<file path="config.mk">
export PLATFORM = asap7
export DESIGN_NAME = psu_cntseq
export DESIGN_NICKNAME = d
export VERILOG_FILES = /design/src/rtl/psu_cntseq_pkg.sv /design/src/rtl/psu_cntseq_timer.sv /design/src/rtl/psu_cntseq.sv
export SDC_FILE = /design/constraint.sdc
export NUM_CORES = 1
export LEC_CHECK = 0
export ABC_CLOCK_PERIOD_IN_PS = 380
export BUFFER_PORTS_ARGS = -buffer_cell BUFx2_ASAP7_75t_R
export CAP_MARGIN = 20
export CORE_MARGIN = 1.5
export CORE_UTILIZATION = 35
export CORNER = TC
export CTS_CLUSTER_SIZE = 20
export DETAILED_ROUTE_END_ITERATION = 12
export MAX_ROUTING_LAYER = M5
export REMOVE_ABC_BUFFERS = 1
export SYNTH_ARGS = -nofsm -noshare
export SYNTH_HDL_FRONTEND = slang
export SYNTH_SLANG_ARGS = --single-unit
</file>
<file path="constraint.sdc">
# times in ps, capacitances in fF
create_clock -name clk -period 380 [get_ports clk]
set_clock_uncertainty 5 [all_clocks]
set_input_delay 0 -clock clk [delete_from_list [all_inputs] [get_ports clk]]
set_output_delay 0 -clock clk [all_outputs]
set_load 2 [all_outputs]
</file>
<file path="src/rtl/psu_cntseq_pkg.sv">
// Shared definitions for the PSU counter sequencer.
// Holds schedule selects, bus widths, FSM state encodings and a select-legality helper.
package psu_cntseq_pkg;

    localparam int unsigned TIME_BW  = 4;
    localparam int unsigned CWD_BW   = 8;
    localparam int unsigned IDLEN_BW = 4;
    localparam int unsigned RND_BW   = 8;

    // Schedule selects understood by psu_cntsrmem; 2'd3 is unused/illegal.
    localparam logic [1:0] SELCNT_INIT = 2'd0;
    localparam logic [1:0] SELCNT_MEAS = 2'd1;
    localparam logic [1:0] SELCNT_RESM = 2'd2;

    // Schedule lengths programmed into psu_cntsrmem.
    localparam int unsigned CNTLEN_INIT = 3;
    localparam int unsigned CNTLEN_MEAS = 2;
    localparam int unsigned CNTLEN_RESM = 3;

    localparam logic [1:0] PSU_CNTSEQ_ST_IDLE  = 2'd0;
    localparam logic [1:0] PSU_CNTSEQ_ST_RUN   = 2'd1;
    localparam logic [1:0] PSU_CNTSEQ_ST_FLUSH = 2'd2;
    localparam logic [1:0] PSU_CNTSEQ_ST_DONE  = 2'd3;

    typedef enum logic [1:0] {
        ST_IDLE  = PSU_CNTSEQ_ST_IDLE,
        ST_RUN   = PSU_CNTSEQ_ST_RUN,
        ST_FLUSH = PSU_CNTSEQ_ST_FLUSH,
        ST_DONE  = PSU_CNTSEQ_ST_DONE
    } state_t;

    // True for selects that map to a programmed schedule.
    function automatic logic sel_legal(input logic [1:0] sel);
        return (sel == SELCNT_INIT) || (sel == SELCNT_MEAS) || (sel == SELCNT_RESM);
    endfunction

endpackage

</file>
<file path="src/rtl/psu_cntseq_timer.sv">
// Entry timer: counts cycles within one schedule entry and flags its last cycle.
// Ports: clk, rst (sync active-low), clr (force count to 0), en (count),
//        timing (entry duration, 0 treated as 1), cyc (current count), last_c (last cycle of entry).
module psu_cntseq_timer
    import psu_cntseq_pkg::*;
(
    input  logic               clk,
    input  logic               rst,
    input  logic               clr,
    input  logic               en,
    input  logic [TIME_BW-1:0] timing,
    output logic [TIME_BW-1:0] cyc,
    output logic               last_c
);

    logic [TIME_BW-1:0] dur;

    // A zero-length entry still occupies one cycle.
    always_comb begin
        dur    = (timing == '0) ? TIME_BW'(1) : timing;
        last_c = en && (cyc == dur - TIME_BW'(1));
    end

    always_ff @(posedge clk) begin
        if (!rst) begin
            cyc <= '0;
        end else if (clr) begin
            cyc <= '0;
        end else if (en) begin
            cyc <= last_c ? '0 : cyc + TIME_BW'(1);
        end
    end

endmodule

</file>
<file path="src/rtl/psu_cntseq.sv">
// PSU counter sequencer: plays an INIT/MEAS/RESM schedule from psu_cntsrmem for N rounds,
// pulsing cwd_valid per entry and next_id at each entry end; abort flushes the memory head
// back to entry 0.
// Ports: clk, rst (sync active-low); start/sel_req/n_round/abort request side;
//        sel_cwdNtime/next_id drive cntsrmem, timing/cwd/cwdsp/id_len come back from it;
//        busy, cwd_valid, cwd_out, cwdsp_out, done, err status/outputs.
module psu_cntseq
    import psu_cntseq_pkg::*;
(
    input  logic                clk,
    input  logic                rst,
    input  logic                start,
    input  logic [1:0]          sel_req,
    input  logic [RND_BW-1:0]   n_round,
    input  logic                abort,
    output logic [1:0]          sel_cwdNtime,
    output logic                next_id,
    input  logic [TIME_BW-1:0]  timing,
    input  logic [CWD_BW-1:0]   cwd,
    input  logic [CWD_BW-1:0]   cwdsp,
    input  logic [IDLEN_BW-1:0] id_len,
    output logic                busy,
    output logic                cwd_valid,
    output logic [CWD_BW-1:0]   cwd_out,
    output logic [CWD_BW-1:0]   cwdsp_out,
    output logic                done,
    output logic                err
);

    state_t              state;
    logic [IDLEN_BW-1:0] step;
    logic [RND_BW-1:0]   rnd;
    logic [1:0]          sel_q;
    logic [CWD_BW-1:0]   cwd_q;
    logic [CWD_BW-1:0]   cwdsp_q;
    logic                err_q;

    logic [TIME_BW-1:0]  cyc;
    logic                entry_end;
    logic                run;
    logic                at_head;
    logic                step_last;
    logic                abort_direct;
    logic [IDLEN_BW-1:0] step_nxt;

    psu_cntseq_timer u_timer (
        .clk    (clk),
        .rst    (rst),
        .clr    (!run || abort),
        .en     (run),
        .timing (timing),
        .cyc    (cyc),
        .last_c (entry_end)
    );

    // Decode of the registered FSM state; the bypass makes the codeword visible with its pulse.
    always_comb begin
        run          = (state == ST_RUN);
        at_head      = (step == '0) && (cyc == '0);
        step_last    = (step == id_len - IDLEN_BW'(1));
        step_nxt     = step_last ? '0 : step + IDLEN_BW'(1);
        // Aborting before any advance leaves the head aligned, so no next_id may fire.
        abort_direct = run && abort && at_head;
        next_id      = (run && entry_end && !abort_direct) || (state == ST_FLUSH);
        cwd_valid    = run && (cyc == '0);
        cwd_out      = cwd_valid ? cwd : cwd_q;
        cwdsp_out    = cwd_valid ? cwdsp : cwdsp_q;
        busy         = (state != ST_IDLE);
        done         = (state == ST_DONE);
        err          = err_q;
        sel_cwdNtime = sel_q;
    end

    // Sequencer FSM with its step/round bookkeeping.
    always_ff @(posedge clk) begin
        if (!rst) begin
            state   <= ST_IDLE;
            step    <= '0;
            rnd     <= '0;
            sel_q   <= SELCNT_INIT;
            cwd_q   <= '0;
            cwdsp_q <= '0;
            err_q   <= 1'b0;
        end else begin
            err_q <= 1'b0;
            if (cwd_valid) begin
                cwd_q   <= cwd;
                cwdsp_q <= cwdsp;
            end
            case (state)
                ST_IDLE: begin
                    if (start && !abort) begin
                        if (sel_legal(sel_req)) begin
                            sel_q <= sel_req;
                            rnd   <= (n_round == '0) ? '0 : n_round - RND_BW'(1);
                            step  <= '0;
                            state <= ST_RUN;
                        end else begin
                            err_q <= 1'b1;
                        end
                    end
                end
                ST_RUN: begin
                    if (abort) begin
                        if (at_head) begin
                            state <= ST_IDLE;
                        end else begin
                            state <= ST_FLUSH;
                            if (entry_end) begin
                                step <= step_nxt;
                            end
                        end
                    end else if (entry_end) begin
                        step <= step_nxt;
                        if (step_last) begin
                            if (rnd == '0) begin
                                state <= ST_DONE;
                            end else begin
                                rnd <= rnd - RND_BW'(1);
                            end
                        end
                    end
                end
                ST_FLUSH: begin
                    // Keep advancing the memory until the head wraps back to entry 0.
                    step <= step_nxt;
                    if (step_nxt == '0) begin
                        state <= ST_IDLE;
                    end
                end
                ST_DONE: begin
                    state <= ST_IDLE;
                end
                default: begin
                    state <= ST_IDLE;
                end
            endcase
        end
    end

endmodule

</file>
==> results of run 1 <==
-- routing by layer --
layer	GRT usage	wire length [um]
M2	0.128	331
M3	0.0903	295
M4	0.0173	51
M5	0.0139	21
M6	-	0
M7	-	0
-- cell usage in the layout, fill, tap and decap left out, drive strengths merged, types with 2 or more instances in the layout --
cell type / instances
OR4: 3
XNOR2: 8
AND5: 3
AO221: 3
NOR2: 24
BUF: 111
AO21: 23
AND4: 7
NOR3: 2
AND2: 25
XOR2: 4
OAI21: 7
DFFHQN: 37
NAND2: 20
OA21: 10
OR3: 11
AOI21: 5
INV: 35
AND3: 15
OA211: 11
OR2: 6
OR5: 2
-- through the flow --
| step | hold slack, ps | instance area [um2] | setup WS (ps) | power (mW) |
|---|---|---|---|---|
| floorplan | -2.95 | 33.1 | -17.9 | 0.202 |
| global placement | 22.2 | 39.8 | 36.4 | 0.227 |
| detailed placement | 22.2 | 39.8 | 32.2 | 0.227 |
| CTS | 0.197 | 43.5 | 1.43 | 0.315 |
| global route | 0.709 | 43.9 | 10.5 | 0.326 |
| finish | 0.706 | 43.9 | 30.7 | 0.315 |
-- report_power, final --
group | total [mW] | switching [mW] | internal (mW)
clock network | 0.0857 | 0.0404 | 0.0453
registers | 0.131 | 0.00606 | 0.125
logic | 0.0984 | 0.0474 | 0.0509
total | 0.315 | 0.0939 | 0.221
-- cell families (layout without fill, tap and decap cells) --
group	after synthesis	count (layout)	share of synthesized area
buffers and inverters	45	146	0.0751
AND/OR/NAND/NOR	119	119	0.325
flip-flops	37	37	0.316
AO/OA/AOI/OAI	68	68	0.228
XOR/XNOR	12	12	0.0564
-- flip-flops by register name, summed over array words and instances, names as in the netlist --
| register | cells |
|---|---|
| cwd_q | 8 |
| cwdsp_q | 8 |
| err | 1 |
| rnd | 8 |
| sel_cwdNtime | 2 |
| state | 2 |
| step | 4 |
| u_timer.cyc | 4 |
-- cell usage after synthesis --
library cell	n	area (um2)
AND2x2	25	2.19
AND3x1	14	1.22
AND3x2	1	0.102
AND4x1	6	0.612
AND4x2	1	0.117
AND5x1	3	0.350
AO211x2	1	0.233
AO21x1	23	2.01
AO221x1	2	0.292
AO221x2	1	0.160
AO31x2	1	0.233
AO32x1	1	0.117
AO33x2	1	0.146
AOI211x1	1	0.175
AOI21x1	5	0.583
AOI221x1	1	0.204
AOI22x1	1	0.146
BUFx2	6	0.437
BUFx3	2	0.175
BUFx6f	3	0.437
DFFHQNx1	37	10.8
INVx1	32	1.40
INVx2	2	0.117
NAND2x1	18	1.57
NAND2x2	2	0.292
NAND3x1	1	0.160
NOR2x1	24	2.10
NOR3x1	2	0.321
OA211x2	11	1.28
OA21x2	10	1.02
OA31x2	1	0.219
OAI21x1	7	0.816
OAI22x1	1	0.146
OR2x2	6	0.525
OR3x1	11	0.962
OR4x1	3	0.306
OR5x1	1	0.117
OR5x2	1	0.131
XNOR2x2	8	1.28
XOR2x2	4	0.642
-- final timing paths --
| path | startpoint | to | slack (ps) | cells after the start |
|---|---|---|---|---|
| max | u_timer.cyc[0]$_SDFFE_PP0P_ | cwd_out[3] | 31 | 7 |
| min | rst | u_timer.cyc[1]$_SDFFE_PP0P_ | 0.7 | 2 |
| max reg2reg | state[0]$_SDFFE_PN0P_ | rnd[5]$_SDFFE_PN0P_ | 46 | 8 |
| min reg2reg | u_timer.cyc[0]$_SDFFE_PP0P_ | u_timer.cyc[0]$_SDFFE_PP0P_ | 71 | 1 |
-- final cells by class --
type,count,area (um2),area share
inverter,34,1.52,0.0345
timing repair buffer,104,7.68,0.175
clock buffer,7,0.919,0.0209
tap,72,2.10,0.0478
multi-input combinational,199,20.8,0.474
sequential,37,10.8,0.246
clock inverter,1,0.0729,0.00166
-- worst max-delay path: cells and delay by family, from the launching register on --
kind | cells | cell delay (ps)
and+or+nand+nor | 3 | 89
DFF | 1 | 82
buffers and inverters | 3 | 83
AOI/OAI and AO/OA | 1 | 28
-- repair_timing --
item | CTS | global route
setup buffers | 0 | 3
setup endpoints to repair | 0 | 15
resized for setup | 0 | 3
hold endpoints to repair | 19 | 1
hold buffers | 37 | 1
==> run metrics, run 1 <==
Final GP Congestion=0.563; initial DRC count=56; Site Rows=36; fin cells=454; die footprint=166 um2; Synth Instances=281; Final ANT Viol Nets=0; Crit path required time=375 ps; Mapped Avg Cell Area=0.122 um2; fin util=0.460; HPWL after DPL=524 um; Overflow after GRT=0; CP endpoint kind=output pin; Leakage=39.2 nW; Max VDD drop=2.34 mV; H-tree levels=2; Die Width=12.9 um; RSZ-0062 raised after global routing=no; CTS root buf=BUFx2; Slowest-stage cell, CP=DFFHQNx1; CTS sink cnt=37; CP Launch Type=flip-flop; CP max stage delay=82 ps; Worst-path clk slew=37 ps; Max-cap violations=0; Core Box Area=95.5 um2; PwrDens=7170 nW/um2; drt total wl=699 um; critical path class=reg -> out; Port Buf Inserts=60; Tot GR Track Use=0.0663; clock buffer depth=2; worst-path cell chain=AND4x1 > NAND2x2 > INVx2 > BUFx4 > NOR2x1 > AO21x1 > BUFx2; final setup vio count=0; DRC Markers=0; Arr. time, crit path=344 ps; critical-path maximum fanout=31; Final Hold Violating Endpoints=0; area grow syn2layout=28.7%; Clock Latency Late Sink=54 ps; starting density of the core=0.357; fin crit period=349 ps; Fmax=2860 MHz; status=complete, no violations; # fillers=479; largest net degree at the start of global routing=35; TritonCTS clock tree=built; Sum Neg Setup Slack=0 ps; Synth Register Bits=37; CTS Buf Count=5; Final nets=419; yosys warns=1; Vias/cell=5.95; Yosys cell types=40; first drt pass iteration count=3; share of cells above drive strength 1=0.495; register area share after synthesis=0.316; vias in the first global route=2464; pins over their slew limit=0; dpl cells=405; Final Cycle Share=0.919; Hold WC Path Type=in -> reg; Mapped Area=34.1 um2; DR WL/cell=1.54 um; pin slew with the least headroom to its limit=111 ps; via count=2700; first-pass GRT wire length=1.13 mm; I/O Pins=61; ANT cells=0; chip height=12.9 um; Slew headroom=0.654
Power figures use the tool's default switching activity.
==> run 2, diff against run 1 <==
--- a/config.mk
+++ b/config.mk
@@ -15,6 +15,7 @@
 export DETAILED_ROUTE_END_ITERATION = 12
 export MAX_ROUTING_LAYER = M5
 export REMOVE_ABC_BUFFERS = 1
+export SETUP_SLACK_MARGIN = 40.0
 export SYNTH_ARGS = -nofsm -noshare
 export SYNTH_HDL_FRONTEND = slang
 export SYNTH_SLANG_ARGS = --single-unit
==> run 2 against run 1 <==
Sequential share of layout area shrank 0.41 points; largest cell class unchanged; die area is the same; critical path depth grew 1; fmax grew 5.8%; combinational power is essentially flat.
==> run metrics, run 2 (synthesis gave the netlist of run 1 again) <==
status=complete, no violations; Power Total=0.316 mW (+0.40%); TritonCTS clock tree=built; CP endpoint kind=flip-flop; first drt pass iteration count=3 (unchanged); Tot GR Track Use=0.0668 (+0.000437); CTS sink cnt=37 (unchanged); I/O Pins=61 (unchanged); most common cell after layout, fill and taps aside=BUFx2; starting density of the core=0.357 (unchanged); Fmax=3030 MHz (+5.8%); PwrDens=7060 nW/um2 (-1.6%); H-tree levels=2 (unchanged); Final GP Congestion=0.563 (unchanged); Worst-path clk slew=35 ps (about the same); reg2reg path depth=8 (unchanged); Final nets=428 (+2.1%); final setup vio count=0 (unchanged); DR WL/cell=1.52 um (-1.2%); CP Launch Type=flip-flop; Final Hold Violating Endpoints=0 (unchanged); Leakage=41.2 nW (+5.1%); initial DRC count=48 (-14%); Port Buf Inserts=60 (unchanged); hold depth=4 (+2); pin slew with the least headroom to its limit=109 ps (-1.91 ps); first-pass GRT wire length=1.14 mm (+0.80%); drt total wl=704 um (+0.72%); Max VDD drop=2.34 mV (about the same); DRC Markers=0 (unchanged); RSZ-0062 raised after global routing=no; Die Width=12.9 um (unchanged); via count=2772 (+2.7%); critical path class=reg -> reg; CTS root buf=BUFx2; Max-cap violations=0 (unchanged); Clock Latency Late Sink=53 ps (about the same); Final ANT Viol Nets=0 (unchanged); HPWL after DPL=524 um (unchanged); critical-path maximum fanout=11 (-65%); fin crit period=330 ps (-19.0 ps); Arr. time, crit path=377 ps (+33 ps); pins over their slew limit=0 (unchanged); Largest regs=cwd_q x8, cwdsp_q x8, rnd x8; clock buffer depth=2 (unchanged); share of cells above drive strength 1=0.517 (+0.0219); Hold WC Path Type=in -> reg; final instance area=44.8 um2 (+2.0%); CTS Buf Count=5 (unchanged); Post-DP Area=39.8 um2 (unchanged); chip height=12.9 um (unchanged); commonest cells after routing, fill and taps aside=104 x BUFx2, 34 x DFFHQNx1, 31 x INVx1; vias in the first global route=2481 (+0.69%); Final Cycle Share=0.869 (-0.0501); largest net degree at the start of global routing=35 (unchanged); Core Box Area=95.5 um2 (unchanged); Slew headroom=0.659 (+0.00598); Overflow after GRT=0 (unchanged); die footprint=166 um2 (unchanged); Site Rows=36 (unchanged); ANT cells=0 (unchanged); Vias/cell=5.99 (+0.67%); WHS=2.91 ps (+2.21 ps); area grow syn2layout=31.3%; Crit path required time=427 ps (+52 ps)
-- run 2: cell count changes in the layout (fill, tap and decap cells not counted), sizes merged --
cell / before / now
BUF: 111 / 120
-- run 2: cell type report --
cell class	count	area (um2)
Fill cell	479	50.7
Inverter	34	1.53
Sequential cell	37	10.8
Timing Repair Buffer	113	8.50
Tap cell	72	2.10
Clock buffer	7	0.919
Clock inverter	1	0.0729
Multi-Input combinational cell	199	20.9
-- run 2: worst paths after layout --
kind,startpoint,endpoint,slack [ps]
max reg2reg,state[0]$_SDFFE_PN0P_,rnd[4]$_SDFFE_PN0P_,50
min reg2reg,u_timer.cyc[0]$_SDFFE_PP0P_,u_timer.cyc[0]$_SDFFE_PP0P_,65
min,abort,u_timer.cyc[1]$_SDFFE_PP0P_,3
max,state[0]$_SDFFE_PN0P_,rnd[4]$_SDFFE_PN0P_,50
-- run 2: worst max-delay path: stages, from the launching register on --
cell and delay, ps:
DFFHQNx2 69, BUFx3 29, NAND2x2 15, AO31x2 35, OA211x2 37, NAND2x1 13
OA31x2 47, AO221x2 42, OA211x2 35
-- run 2: report_power, final --
group          total (mW)  internal [mW]  leakage [nW]  switching [mW]
clock network      0.0853         0.0453          1.27          0.0400
logic               0.100         0.0522          31.6          0.0482
registers           0.131          0.125          8.36         0.00567
-- run 2: per-stage QoR --
step                      TNS (ps)   util  std cells  setup WS, ps
after global routing             0  0.469        463          42.2
after global placement           0  0.417        405          36.4
after floorplan              -40.8      -        270         -17.9
after detailed placement         0  0.417        405          32.2
final                            0  0.469        463          49.7
after CTS                        0  0.459        452          45.6
-- run 2: what timing repair did --
action,in CTS,in global routing
hold endpoints to repair,20,1
hold buffers,38,1
setup endpoints to repair,19,16
resized for setup,6,4
setup buffers,1,10
-- run 2: metal layers --
metal	wire, um	global-route usage	up-vias
M7	0	-	-
M6	0	-	0
M5	20	0.0139	0
M4	53	0.0176	24
M3	302	0.0914	144
M2	327	0.128	1427
M1	-	-	1177
==> run 3, diff against run 2 <==
--- a/config.mk
+++ b/config.mk
@@ -14,6 +14,7 @@
 export CTS_CLUSTER_SIZE = 20
 export DETAILED_ROUTE_END_ITERATION = 12
 export MAX_ROUTING_LAYER = M5
+export PLACE_DENSITY_LB_ADDON = 0.15
 export REMOVE_ABC_BUFFERS = 1
 export SETUP_SLACK_MARGIN = 40.0
 export SYNTH_ARGS = -nofsm -noshare
==> run 3 against run 2 <==
The run now ends with hold timing unresolved; die area unchanged; fmax increased by 1.0%; via count decreased by 1.4%; core utilization unchanged; sequential power about the same; critical path depth unchanged; cell area unchanged; critical path type unchanged; largest power group unchanged.
==> run metrics, run 3 (synthesis gave the netlist of run 1 again) <==
TritonCTS clock tree=built; net switching power=0.0932 mW (-0.68%); critical-path maximum fanout=10 (-1); Overflow after GRT=0 (unchanged); CP Launch Type=flip-flop; Largest regs=cwd_q x8, cwdsp_q x8, rnd x8; clock buffer depth=2 (unchanged); pins over their slew limit=0 (unchanged); Tot GR Track Use=0.0708 (+0.00401); largest net degree at the start of global routing=35 (unchanged); ANT cells=0 (unchanged); Clock Latency Late Sink=53 ps (about the same); most common cell after layout, fill and taps aside=BUFx2; die footprint=166 um2 (unchanged); Die Width=12.9 um (unchanged); Worst-path clk slew=36 ps (about the same); HPWL after DPL=527 um (+0.69%); H-tree levels=2 (unchanged); Seq pwr share=0.422 (+0.009); RSZ-0062 raised after global routing=no; worst-path cell chain=BUFx6f > AND2x2 > AO21x1 > AOI221x1 > AO211x2 > OA31x2 > INVx1 > AO33x2; Final GP Congestion=0.559 (-0.68%); Leakage=41.4 nW (+0.42%); Final Hold Violating Endpoints=1 (+1); critical path class=reg -> reg; Fmax=3060 MHz (+1.0%); Sum Neg Setup Slack=0 ps (unchanged); Max-cap violations=0 (unchanged); pin slew with the least headroom to its limit=116 ps (+6.76 ps); CP endpoint kind=flip-flop; CP max stage delay=72 ps (+3 ps); Final Cycle Share=0.860 (-0.00876); initial DRC count=39 (-19%); Arr. time, crit path=375 ps (-3 ps); Final ANT Viol Nets=0 (unchanged); first drt pass iteration count=4 (+1); CTS root buf=BUFx2; vias in the first global route=2599 (+4.8%); Vias/cell=5.89 (-1.7%); Slew headroom=0.638 (-0.0211); DR WL/cell=1.61 um (+6.0%); WHS=-1.46 ps (-4.38 ps); drt total wl=748 um (+6.3%); starting density of the core=0.357 (unchanged); failing checks=hold timing; internal power=0.217 mW (-2.7%); Site Rows=36 (unchanged); area grow syn2layout=31.3% (unchanged); DR WL M4=42 um (-21%); status=complete, but fails checks; post-route M2 wirelength=335 um (+2.4%); first-pass GRT wire length=1.20 mm (+5.5%); M3 WL=339 um (+12%); DRC Markers=0 (unchanged); commonest cells after routing, fill and taps aside=103 x BUFx2, 34 x DFFHQNx1, 32 x INVx1; Comb pwr share=0.331 (+0.014); via count=2732 (-1.4%); Core Box Area=95.5 um2 (unchanged); Final nets=429 (+0.23%); fin crit period=327 ps (-3.33 ps); share of cells above drive strength 1=0.513 (-0.00387); PwrDens=6910 nW/um2 (-2.1%); final setup vio count=0 (unchanged); Clk pwr share=0.247 (-0.022); Crit path required time=428 ps (about the same); CTS Buf Count=5 (unchanged); Slowest-stage cell, CP=DFFHQNx2; CTS sink cnt=37 (unchanged); Max VDD drop=1.90 mV (-19%); I/O Pins=61 (unchanged); Port Buf Inserts=60 (unchanged); chip height=12.9 um (unchanged); switching fraction of total power=0.301 (+0.00438); Hold WC Path Type=in -> reg
-- run 3: layout make-up --
class,instances,area [um2]
fill,497,50.7
multi-input combinational,199,20.8
sequential,37,10.8
timing repair buffer,114,8.68
tap,72,2.10
inverter,34,1.52
clock buffer,8,0.846
-- run 3: worst max-delay path, delay by kind of cell (launching register included) --
family          cells  cell delay (ps)
flops               1               72
buf+inv             2               51
simple gates        1               20
compound gates      5              177
-- run 3: layer usage --
layer / GRT usage / vias up / share of wire
M1: - / 1179 / -
M2: 0.132 / 1410 / 0.45
M3: 0.0999 / 112 / 0.45
M4: 0.0142 / 31 / 0.056
M5: 0.0193 / 0 / 0.041
M6: - / 0 / 0
M7: - / - / 0
-- run 3: power groups by stage --
stage	sequential, mW	combinational [mW]	clock [mW]
3_3_place_gp	0.137	0.0901	0
4_1_cts	0.131	0.0980	0.0783
5_1_grt	0.131	0.108	0.0818
2_1_floorplan	0.136	0.0665	0
3_5_place_dp	0.137	0.0902	0
6_report	0.131	0.103	0.0766
-- run 3: worst paths after layout --
path                                             startpoint                   end  slack [ps]  cells past startpoint
worst max-delay path            u_timer.cyc[1]$_SDFFE_PP0P_   rnd[5]$_SDFFE_PN0P_          53                      8
worst max register to register  u_timer.cyc[1]$_SDFFE_PP0P_   rnd[5]$_SDFFE_PN0P_          53                      8
worst min-delay path                                    rst   rnd[1]$_SDFFE_PN0P_          -1                      2
worst min register to register         step[3]$_SDFFE_PN0P_  step[3]$_SDFFE_PN0P_          76                      3
-- run 3: metrics by stage --
| step | instance area (um2) | util | cells | total power, mW | setup slack, ps |
|---|---|---|---|---|---|
| after floorplan | 33.1 | - | 270 | 0.202 | -17.9 |
| after global placement | 39.7 | 0.416 | 404 | 0.227 | 36.4 |
| after detailed placement | 39.7 | 0.416 | 404 | 0.227 | 31.3 |
| after CTS | 43.5 | 0.455 | 450 | 0.307 | 40.2 |
| after global routing | 44.8 | 0.469 | 464 | 0.321 | 38.1 |
| final | 44.8 | 0.469 | 464 | 0.310 | 53.0 |
-- run 3: timing repair --
item,4_1_cts,5_1_grt
pin swaps,0,1
hold buffers,37,0
endpoints found under the setup margin,20,20
setup buffers,1,14
resized for setup,4,4
hold endpoints to repair,19,0
